<file path="src/rtl/avr_boot_pkg.sv">
// Shared definitions for the AVR serial boot loader: state encoding, frame
// header byte and the default idle timeout.
package avr_boot_pkg;

  typedef enum logic [2:0] {
    ST_WAIT  = 3'd0,
    ST_LEN_H = 3'd1,
    ST_LEN_L = 3'd2,
    ST_D_LO  = 3'd3,
    ST_D_HI  = 3'd4,
    ST_CSUM  = 3'd5,
    ST_RUN   = 3'd6
  } boot_state_e;

  localparam logic [7:0] HDR_BYTE        = 8'hA5;
  localparam int         DEFAULT_TIMEOUT = 1000;

endpackage

</file>
<file path="src/rtl/avr_boot_ctrl.sv">
// Boot controller: holds the AVR core in reset, loads a framed program image
// into program memory from a byte stream, then releases the core.
module avr_boot_ctrl
  import avr_boot_pkg::*;
#(
  parameter int ADDR_W  = 12,
  parameter int TIMEOUT = DEFAULT_TIMEOUT
) (
  input  logic              clk,
  input  logic              reset,
  input  logic [7:0]        rx_data,
  input  logic              rx_valid,
  output logic              rx_ready,
  input  logic              reload,
  output logic              cpu_reset,
  output logic              pm_we,
  output logic [ADDR_W-1:0] pm_addr,
  output logic [15:0]       pm_wdata,
  output logic              loading,
  output logic              err
);

  localparam int                TW       = $clog2(TIMEOUT + 1);
  localparam logic [TW-1:0]     TMO_LAST = TW'(TIMEOUT - 1);
  localparam logic [TW-1:0]     TMO_ONE  = TW'(1);
  localparam logic [ADDR_W-1:0] ADDR_ONE = ADDR_W'(1);

  boot_state_e       state_r, state_nxt_s;
  logic [TW-1:0]     tmo_cnt_r;
  logic [7:0]        len_hi_r;
  logic [15:0]       words_left_r;
  logic [7:0]        lo_r;
  logic [7:0]        sum_r;
  logic [ADDR_W-1:0] addr_cnt_r;
  logic              cpu_reset_r, pm_we_r, err_r;
  logic [ADDR_W-1:0] pm_addr_r;
  logic [15:0]       pm_wdata_r;
  logic              take_s, hdr_s, wr_s, data_s, csum_bad_s;

  // rx_ready depends on state only so the source never sees a valid->ready loop.
  assign rx_ready  = (state_r != ST_RUN);
  assign loading   = (state_r != ST_RUN);
  assign cpu_reset = cpu_reset_r;
  assign pm_we     = pm_we_r;
  assign pm_addr   = pm_addr_r;
  assign pm_wdata  = pm_wdata_r;
  assign err       = err_r;

  // Next-state decode and per-byte event strobes.
  always_comb begin
    state_nxt_s = state_r;
    take_s      = rx_valid && rx_ready;
    hdr_s       = 1'b0;
    wr_s        = 1'b0;
    data_s      = 1'b0;
    csum_bad_s  = 1'b0;
    case (state_r)
      ST_WAIT: begin
        if (take_s && (rx_data == HDR_BYTE)) begin
          state_nxt_s = ST_LEN_H;
          hdr_s       = 1'b1;
        end else if (tmo_cnt_r == TMO_LAST) begin
          state_nxt_s = ST_RUN;
        end else begin
          state_nxt_s = ST_WAIT;
        end
      end
      ST_LEN_H: begin
        if (take_s) state_nxt_s = ST_LEN_L;
        else        state_nxt_s = ST_LEN_H;
      end
      ST_LEN_L: begin
        if (take_s && ({len_hi_r, rx_data} == 16'd0)) state_nxt_s = ST_CSUM;
        else if (take_s)                              state_nxt_s = ST_D_LO;
        else                                          state_nxt_s = ST_LEN_L;
      end
      ST_D_LO: begin
        data_s = take_s;
        if (take_s) state_nxt_s = ST_D_HI;
        else        state_nxt_s = ST_D_LO;
      end
      ST_D_HI: begin
        data_s = take_s;
        wr_s   = take_s;
        if (take_s && (words_left_r == 16'd1)) state_nxt_s = ST_CSUM;
        else if (take_s)                       state_nxt_s = ST_D_LO;
        else                                   state_nxt_s = ST_D_HI;
      end
      ST_CSUM: begin
        if (take_s && (rx_data == sum_r)) begin
          state_nxt_s = ST_RUN;
        end else if (take_s) begin
          state_nxt_s = ST_WAIT;
          csum_bad_s  = 1'b1;
        end else begin
          state_nxt_s = ST_CSUM;
        end
      end
      ST_RUN: begin
        if (reload) state_nxt_s = ST_WAIT;
        else        state_nxt_s = ST_RUN;
      end
      default: state_nxt_s = ST_WAIT;
    endcase
  end

  // State, counters, checksum and registered program-memory/control outputs.
  always_ff @(posedge clk or negedge reset) begin
    if (!reset) begin
      state_r      <= ST_WAIT;
      tmo_cnt_r    <= '0;
      len_hi_r     <= 8'd0;
      words_left_r <= 16'd0;
      lo_r         <= 8'd0;
      sum_r        <= 8'd0;
      addr_cnt_r   <= '0;
      cpu_reset_r  <= 1'b1;
      pm_we_r      <= 1'b0;
      pm_addr_r    <= '0;
      pm_wdata_r   <= 16'd0;
      err_r        <= 1'b0;
    end else begin
      state_r     <= state_nxt_s;
      cpu_reset_r <= (state_nxt_s != ST_RUN);
      pm_we_r     <= wr_s;
      // Counter runs only while WAIT persists; any entry into WAIT restarts it.
      if ((state_r == ST_WAIT) && (state_nxt_s == ST_WAIT)) tmo_cnt_r <= tmo_cnt_r + TMO_ONE;
      else                                                  tmo_cnt_r <= '0;
      if (state_r == ST_LEN_H && take_s) len_hi_r <= rx_data;
      else                               len_hi_r <= len_hi_r;
      if (state_r == ST_LEN_L && take_s) words_left_r <= {len_hi_r, rx_data};
      else if (wr_s)                     words_left_r <= words_left_r - 16'd1;
      else                               words_left_r <= words_left_r;
      if (state_r == ST_D_LO && take_s) lo_r <= rx_data;
      else                              lo_r <= lo_r;
      if (hdr_s)       sum_r <= 8'd0;
      else if (data_s) sum_r <= sum_r + rx_data;
      else             sum_r <= sum_r;
      if (hdr_s)     addr_cnt_r <= '0;
      else if (wr_s) addr_cnt_r <= addr_cnt_r + ADDR_ONE;
      else           addr_cnt_r <= addr_cnt_r;
      if (wr_s) begin
        pm_addr_r  <= addr_cnt_r;
        pm_wdata_r <= {rx_data, lo_r};
      end else begin
        pm_addr_r  <= pm_addr_r;
        pm_wdata_r <= pm_wdata_r;
      end
      if (hdr_s)           err_r <= 1'b0;
      else if (csum_bad_s) err_r <= 1'b1;
      else                 err_r <= err_r;
    end
  end

endmodule

</file>
<file path="config.mk">
export PLATFORM = ihp-sg13g2
export DESIGN_NAME = avr_boot_ctrl
export DESIGN_NICKNAME = d
export VERILOG_FILES = /design/src/rtl/avr_boot_pkg.sv /design/src/rtl/avr_boot_ctrl.sv
export SDC_FILE = /design/constraint.sdc
export NUM_CORES = 1
export LEC_CHECK = 0
export BUFFER_PORTS_ARGS = -buffer_cell sg13g2_buf_2
export CAP_MARGIN = 20
export CORE_UTILIZATION = 45
export DETAILED_ROUTE_END_ITERATION = 12
export PLACE_DENSITY = 0.75
export SLEW_MARGIN = 20
export SYNTH_ARGS = -nofsm -noshare
export SYNTH_HDL_FRONTEND = slang
export SYNTH_SLANG_ARGS = --single-unit
</file>
<file path="constraint.sdc">
create_clock -name clk -period 5.2 [get_ports clk]
set_clock_uncertainty 0.1 [all_clocks]
set_input_delay 1.56 -clock clk [delete_from_list [all_inputs] [get_ports clk]]
set_output_delay 1.56 -clock clk [all_outputs]
set_load 0.02 [all_outputs]
</file>
==> results of run 1 <==
[worst max-delay path, delay by kind of cell]
family	cells	cell delay [ps]
AOI/OAI and AO/OA	5	990
buffers and inverters	2	260
and+or+nand+nor	2	170
[cells by family (layout without fill, tap and decap cells)]
logic type / count (synthesis) / in the layout
xor+xnor: 34 / 34
buf+inv: 46 / 117
compound gates: 60 / 60
simple gates: 187 / 187
mux: 38 / 38
flops: 96 / 96
[cell type report]
type,instances,share of cell area (%)
flip-flops and latches,96,50.5
multi-input cells,319,37.0
repair buffers,81,7.17
clock buffers,17,4.21
inverters,19,1.13
[metrics by stage]
stage	area (um2)	setup slack (ps)	power [W]
2_1_floorplan	8580	2410	0.00179
3_3_place_gp	8930	2020	0.00194
3_5_place_dp	8930	1980	0.00196
4_1_cts	9320	2340	0.00236
5_1_grt	9320	2150	0.00247
6_report	9320	2330	0.00235
[final timing paths]
| check | from | to | slack [ps] | cells past startpoint |
|---|---|---|---|---|
| hold / removal | words_left_r[3] | words_left_r[3] | 190 | 2 |
| hold reg to reg | words_left_r[3] | words_left_r[3] | 190 | 2 |
| min in group asynchronous | reset | pm_we | 1520 | 2 |
| max in group asynchronous | reset | state_r[1] | 2710 | 5 |
| setup / recovery | rx_data[0] | sum_r[7] | 2330 | 9 |
| setup reg to reg | state_r[2] | words_left_r[15] | 3410 | 8 |
[synth_stat cells, drive strengths merged]
master / count
dfrbpq: 96
xnor2: 17
nand2: 45
mux2: 38
or2: 10
xor2: 17
or3: 1
nand4: 8
and3: 4
nor3: 16
nand2b: 9
or4: 1
nor2b: 2
nor4: 8
inv: 19
a21oi: 12
buf: 27
o21ai: 30
and2: 9
a21o: 7
nand3b: 7
a221oi: 6
a22oi: 5
nand3: 22
nor2: 45
[layer usage]
metal   part of all wire [%]  routed length [um]  global-route usage, %
Metal2                    54                7970                   18.7
Metal3                    42                6130                   10.1
Metal4                   3.9                 571                  0.195
Metal5                 0.075                  11                      0
[power by group]
group,switching (W),internal (W)
clock,0.000171,0.000232
sequential,0.000115,0.00133
combinational,0.000266,0.000238
total,0.000552,0.00180
[sequential cells by signal (all words and copies together), names as in the netlist]
register,cells
tmo_cnt_r,10
state_r,3
words_left_r,16
err,1
addr_cnt_r,12
cpu_reset,1
pm_addr,12
len_hi_r,8
pm_we,1
lo_r,8
pm_wdata,16
sum_r,8
==> impl_metrics.tcl, run 1 <==
set metrics [dict create \
    final_cell_mix "96 x dfrbpq_1, 45 x nand2_1, 44 x nor2_1, 44 x buf_2, 37 x buf_1" \
    drc 0 \
    ioPinCount 45 \
    wl_mm 14.7 \
    fmax_mhz 348 \
    cts_resized 0 \
    status "complete, but fails checks" \
    antenna_found_initial 0 \
    io_buffer_count 44 \
    yosysSeqAreaShare_pct 54.8 \
    slew_headroom_pct 85.6 \
    fillCellCount 1084 \
    slowest_stage "a221oi_1" \
    vias 3505 \
    h-tree-depth 4 \
    synth_largest_area_cell "dfrbpq_1" \
    required_ps 5320 \
    tritoncts "done" \
    nWellTaps 0 \
    syn_inst 461 \
    postRouteAntennaNets 0 \
    startpoint_type "primary input" \
    multiInputGateArea_um2 3450 \
    core_area_um2 18700 \
    grt_setup_unrepaired "false" \
    layout-drive-gt1-share_pct 13.5 \
    cts_hold_buf 0 \
    grt_pass1_wl_mm 24.2 \
    die_w_um 173 \
    setup_tns_ps 0 \
    whs_ps 190 \
    final_max_slew_viol_count 0 \
    ys_ff_latch 96 \
    finalCritPeriodShare_pct 55.3 \
    power_density_nw_per_um2 252 \
    crit_fanout 8 \
    hold_path.class "flip-flop to flip-flop" \
    dp.cells 515 \
    synth.distinct_cells 36 \
    initial_core_util_pct 45.8 \
    synth-simple-area-share_pct 19.2 \
    synth_xor_area_share_pct 5.75 \
    p_leak_nw 634 \
    clkTransAtPathRegs_ps 30 \
    die_h_um 173 \
    gp_congestion 0.483 \
    post-route-util_pct 49.7 \
    nets 546 \
    worst_path_most_repeated_cell "a221oi_1" \
    dieArea_um2 30000 \
    numCtsBuffers 17 \
    synth_compound_area_share_pct 7.18 \
    synthTopCellsByArea "dfrbpq_1 55%, mux2_1 7.4%, nand2_1 3.8%" \
    grt_overflow 0 \
    crit_chain "buf_2, buf_1, a21oi_1, a221oi_1, o21ai_1, a221oi_1, nor2_2, a221oi_1, nand2b_1" \
    diodes 0 \
    area_growth_pct 8.54 \
    arrival_ps 2990 \
    endpoint_kind "flip-flop" \
    yosysTopAreaCellShare_pct 54.8 \
    clock_latency_ps 340 \
    drv_fanout 1 \
    synth_comb_area_leader "simple AND/OR/NAND/NOR gates" \
    maxCapViolations 0 \
    violations "fanout limit" \
    dp_hpwl_mm 11.3 \
    finalNonFillerCells 532 \
    ys_warn_count 1 \
    peakVddDrop_v 0.00687 \
    mappedNetlistArea_um2 8580 \
    rows 36 \
    syn_nets 473 \
    worst_pin_slew_ps 360 \
    grt_pass1_vias 3635 \
    drt-pass1-iter-count 4 \
    setup_viol 0 \
    syn_avg_cell_area_um2 18.6 \
    critical_path_class "primary input to flip-flop" \
    cts_root_buffer "buf_4" \
    fin_crit_ps 2870 \
    track_usage_pct 6.97 \
    finalHoldViolations 0 \
    grt_max_degree 17 \
    final_common_cell "dfrbpq_1" \
    post_cts.repair.setup_buffers 0 \
    critPathMaxStageDelay_ps 320 \
    regArea_um2 4700 \
    drtIter0Drc 326 \
    clock-sinks 96 \
    synthMuxAreaShare_pct 8.10 \
    viasPerCell 6.59 \
    wl_per_cell_um 27.6 \
    clock_path_buffers 2 \
]
Power figures use the tool's default switching activity.
==> inputs of run 2 (changes only) <==
==> constraint.sdc (replaced) <==
create_clock -name clk -period 2.9 [get_ports clk]
set_clock_uncertainty 0.1 [all_clocks]
set_input_delay 0.87 -clock clk [delete_from_list [all_inputs] [get_ports clk]]
set_output_delay 0.87 -clock clk [all_outputs]
set_load 0.02 [all_outputs]
==> run 2 against run 1 <==
  * The flow still finishes with violations (fanout limit)
  * Critical path depth did not move
  * Die area stayed put
  * Setup slack lost 1600 ps
  * Register-to-register slack got worse by 2300 ps
  * Final cell count is 0.19% higher
  * Final area hardly changed
  * Critical path type unchanged
  * Critical endpoint unchanged
  * Largest cell class unchanged
  * Largest power group unchanged
==> impl_metrics.tcl, run 2 (synthesis results as in run 1) <==
set metrics [dict create \
    track_usage_pct 6.69 \
    slew_headroom_pct 84.9 \
    final_common_cell "dfrbpq_1" \
    startpoint_type "primary input" \
    fmax_mhz 452 \
    endpoint_kind "flip-flop" \
    status "complete, but fails checks" \
    setup_tns_ps 0 \
    dp_hpwl_mm 10.9 \
    grt_overflow 0 \
    setup_viol 0 \
    vias 3417 \
    p_leak_nw 640 \
    grt_pass1_wl_mm 23.2 \
    post-route-util_pct 49.7 \
    layout-drive-gt1-share_pct 13.5 \
    wl_metal4_um 250 \
    wl_metal2_mm 7.81 \
    gp_congestion 0.479 \
    reg2reg_depth 7 \
    grt_max_degree 17 \
    drc 0 \
    peakVddDrop_v 0.00862 \
    grt_pass1_vias 3574 \
    diodes 0 \
    worst_path_most_repeated_cell "a221oi_1" \
    rows 36 \
    grt_use_metal4_pct 0 \
    numCtsBuffers 17 \
    finalPower_w 0.00421 \
    antenna_found_initial 0 \
    r2r_end "sum_r[7]" \
    critPathMaxStageDelay_ps 330 \
    initial_core_util_pct 45.8 \
    clock-sinks 96 \
    io_buffer_count 44 \
    critical_path_class "primary input to flip-flop" \
    final_cell_mix "96 x dfrbpq_1, 45 x nand2_1, 44 x nor2_1, 44 x buf_2, 38 x buf_1" \
    worstHoldStart "pm_wdata[15]" \
    wl_per_cell_um 26.6 \
    nWellTaps 0 \
    die_w_um 173 \
    grt-busiest-layer "Metal2" \
    use_metal2_pct 17.2 \
    post_cts.repair.setup_buffers 0 \
    fin_crit_ps 2210 \
    cts_hold_buf 0 \
    hold_path.class "flip-flop to flip-flop" \
    holdPathStages 2 \
    postRouteAntennaNets 0 \
    slowest_stage "a221oi_1" \
    cts_resized 0 \
    violations "fanout limit" \
    finalCritPeriodShare_pct 76.3 \
    required_ps 3020 \
    final_max_slew_viol_count 0 \
    core_area_um2 18700 \
    clkTransAtPathRegs_ps 40 \
    dieArea_um2 30000 \
    wl_mm 14.2 \
    grt_setup_unrepaired "false" \
    tritoncts "done" \
    h-tree-depth 4 \
    power_density_nw_per_um2 452 \
    crit_chain "buf_2, buf_1, nand2_1, a221oi_1, o21ai_1, a221oi_1, nor2_2, a221oi_1, nand2b_1" \
    r2r_slack_ps 1160 \
    arrival_ps 2330 \
    clock_path_buffers 2 \
    drv_fanout 1 \
    worst_pin_slew_ps 379 \
    holdPathEnd "pm_wdata[15]" \
    whs_ps 186 \
    crit_fanout 7 \
    fin_area_um2 9320 \
    ioPinCount 45 \
    postPlaceCellArea_um2 8930 \
    maxCapViolations 0 \
    area_growth_pct 8.62 \
    finalHoldViolations 0 \
    drt-pass1-iter-count 4 \
    drtIter0Drc 165 \
    r2r_start "sum_r[0]" \
    viasPerCell 6.41 \
    nets 547 \
    cts_root_buffer "buf_4" \
    die_h_um 173 \
    metal3_usage_pct 10.3 \
    clock_latency_ps 340 \
    route.metal3.wl_mm 6.13 \
]
==> run 2: cell types whose count changed in the layout (fill, tap and decap cells not counted) <==
cell   previous run  this run
buf_1            37        38
==> run 2: per-stage QoR <==
stage / instances / setup slack [ps]
after floorplan: 461 / 799
after global placement: 516 / 472
after detailed placement: 516 / 401
after CTS: 533 / 762
after global routing: 533 / 642
final: 533 / 687
==> run 2: layer usage <==
metal | up-vias | share of wire [%]
Metal4 | 2 | 1.8
Metal5 | - | 0.021
Metal1 | 1794 | -
Metal2 | 1563 | 55
Metal3 | 58 | 43
==> run 2: cell type report <==
| type | count | area [um2] |
|---|---|---|
| clock buffer | 17 | 392 |
| fill | 1061 | 9420 |
| timing repair buffer | 82 | 675 |
| multi-input combinational | 319 | 3450 |
| sequential | 96 | 4700 |
| inverter | 19 | 105 |
==> run 2: how the worst max path moves through the flow <==
stage	startpoint	end	slack [ps]	depth (start not counted)
CTS	rx_data[2]	sum_r[7]	760	9
global placement	rx_data[2]	sum_r[7]	470	9
detailed placement	rx_data[2]	sum_r[7]	400	9
finish	rx_data[2]	sum_r[7]	690	9
floorplan	rx_data[2]	sum_r[7]	800	8
global route	rx_data[2]	sum_r[7]	640	9
==> run 2: critical path, delay by kind of cell <==
| kind | cells | cell delay, ps |
|---|---|---|
| buffers and inverters | 2 | 230 |
| and+or+nand+nor | 3 | 270 |
| AOI/OAI and AO/OA | 4 | 950 |
==> run 2: where the power goes <==
group | internal (W) | total [W] | switching [W]
clock | 0.000416 | 0.000726 | 0.000309
combinational | 0.000428 | 0.000899 | 0.000472
sequential | 0.00238 | 0.00259 | 0.000206
==> inputs of run 3 (changes only) <==
==> constraint.sdc (replaced) <==
create_clock -name clk -period 2.1 [get_ports clk]
set_clock_uncertainty 0.1 [all_clocks]
set_input_delay 0.63 -clock clk [delete_from_list [all_inputs] [get_ports clk]]
set_output_delay 0.63 -clock clk [all_outputs]
set_load 0.02 [all_outputs]
==> run 3 against run 2 <==
  * The flow still finishes with violations (fanout limit)
  * Critical path type unchanged
  * Worst hold slack improved by 0.66 ps
  * Sequential power rose by 38%
  * Combinational power rose by 40%
  * Sequential cell count did not move
  * First-iteration DRC count rose by 33%
  * Non-clock buffer count rose by 13
  * Register-to-register slack got worse by 670 ps
  * Total power rose by 39%
  * Clock power rose by 38%
  * Global-route usage rose by 0.15 points
==> impl_metrics.tcl, run 3 (synthesis results as in run 1) <==
set metrics [dict create \
    required_ps 2220 \
    hold_path.class "flip-flop to flip-flop" \
    final_cell_mix "96 x dfrbpq_1, 49 x buf_2, 45 x nand2_1, 45 x buf_1, 44 x nor2_1" \
    maxCapViolations 0 \
    final_max_slew_viol_count 0 \
    cts_hold_buf 0 \
    clock-sinks 96 \
    drtIter0Drc 220 \
    dp.cells 529 \
    worst_path_most_repeated_cell "buf_2" \
    layout-drive-gt1-share_pct 14.3 \
    tritoncts "done" \
    rows 36 \
    startpoint_type "primary input" \
    area_growth_pct 9.91 \
    slew_headroom_pct 84.9 \
    critPathMaxStageDelay_ps 200 \
    cts_resized 0 \
    io_buffer_count 44 \
    grt_max_degree 17 \
    track_usage_pct 6.84 \
    final_common_cell "dfrbpq_1" \
    wl_metal4_um 466 \
    antenna_found_initial 0 \
    post-route-util_pct 50.3 \
    clock_latency_ps 340 \
    fin_ws_ps 366 \
    initial_core_util_pct 45.8 \
    h-tree-depth 4 \
    post_cts.repair.setup_buffers 0 \
    ioPinCount 45 \
    grt_pass1_vias 3709 \
    endpoint_kind "flip-flop" \
    die_h_um 173 \
    diodes 0 \
    drc 0 \
    dieArea_um2 30000 \
    slowest_stage "nor4_2" \
    setup_tns_ps 0 \
    gp_congestion 0.480 \
    postRouteAntennaNets 0 \
    crit_chain "buf_2, nor4_2, nand3_1, or2_1, a22oi_1, nand4_1, or3_1, buf_2, nor2_1" \
    viasPerCell 6.56 \
    worst_pin_slew_ps 380 \
    cts_root_buffer "buf_4" \
    status "complete, but fails checks" \
    crit_fanout 8 \
    power_density_nw_per_um2 619 \
    setup_viol 0 \
    vias 3582 \
    fmax_mhz 577 \
    drv_fanout 1 \
    finalHoldViolations 0 \
    route.metal3.wl_mm 6.20 \
    p_leak_nw 634 \
    finalPower_w 0.00584 \
    critical_path_class "primary input to flip-flop" \
    numCtsBuffers 17 \
    arrival_ps 1850 \
    dp_hpwl_mm 11.3 \
    dp_slack_ps 20.0 \
    fin_crit_ps 1730 \
    finalCritPeriodShare_pct 82.6 \
    nWellTaps 0 \
    clock_path_buffers 2 \
    peakVddDrop_v 0.00762 \
    nets 560 \
    grt_pass1_wl_mm 23.9 \
    finalNonFillerCells 546 \
    drt-pass1-iter-count 4 \
    wl_per_cell_um 26.9 \
    wl_mm 14.7 \
    clkTransAtPathRegs_ps 30 \
    grt_overflow 0 \
    wl_metal2_mm 8.03 \
    core_area_um2 18700 \
    violations "fanout limit" \
    grt_setup_unrepaired "false" \
    die_w_um 173 \
]
==> run 3: per-stage QoR <==
step	hold slack, ps	cell area [um2]
finish	187	9430
global route	209	9430
CTS	189	9430
detailed placement	180	9040
global placement	175	9040
floorplan	166	8580
==> run 3: metal layers <==
metal,GRT usage [%],vias up,part of all wire (%)
Metal1,-,1824,-
Metal2,18.0,1672,55
Metal3,10.1,86,42
Metal4,0.180,0,3.2
Metal5,0,-,0
==> run 3: report_power, final <==
group	switching [W]	total, W	internal, W
Sequential	0.000287	0.00357	0.00329
Clock	0.000427	0.00100	0.000574
Combinational	0.000662	0.00126	0.000602
Total	0.00138	0.00584	0.00446
==> run 3: worst paths after layout <==
kind | from | to | slack, ps | cells after the start
max | rx_data[3] | tmo_cnt_r[2] | 370 | 9
min | pm_wdata[15] | pm_wdata[15] | 190 | 2
max reg2reg | state_r[0] | tmo_cnt_r[2] | 490 | 8
min reg2reg | pm_wdata[15] | pm_wdata[15] | 190 | 2
max in group asynchronous | reset | state_r[2] | 1010 | 3
min in group asynchronous | reset | len_hi_r[1] | 430 | 1
==> run 3: layout make-up <==
| class | count | area (um2) |
|---|---|---|
| inverters | 19 | 105 |
| flip-flops and latches | 96 | 4700 |
| fillers | 1050 | 9310 |
| multi-input cells | 319 | 3450 |
| repair buffers | 95 | 786 |
| clock buffers | 17 | 392 |
==> run 3: critical path: cells and delay by family <==
kind	cells	cell delay (ps)
AO/OA/AOI/OAI	1	80
buffers and inverters	2	220
AND/OR/NAND/NOR	6	910
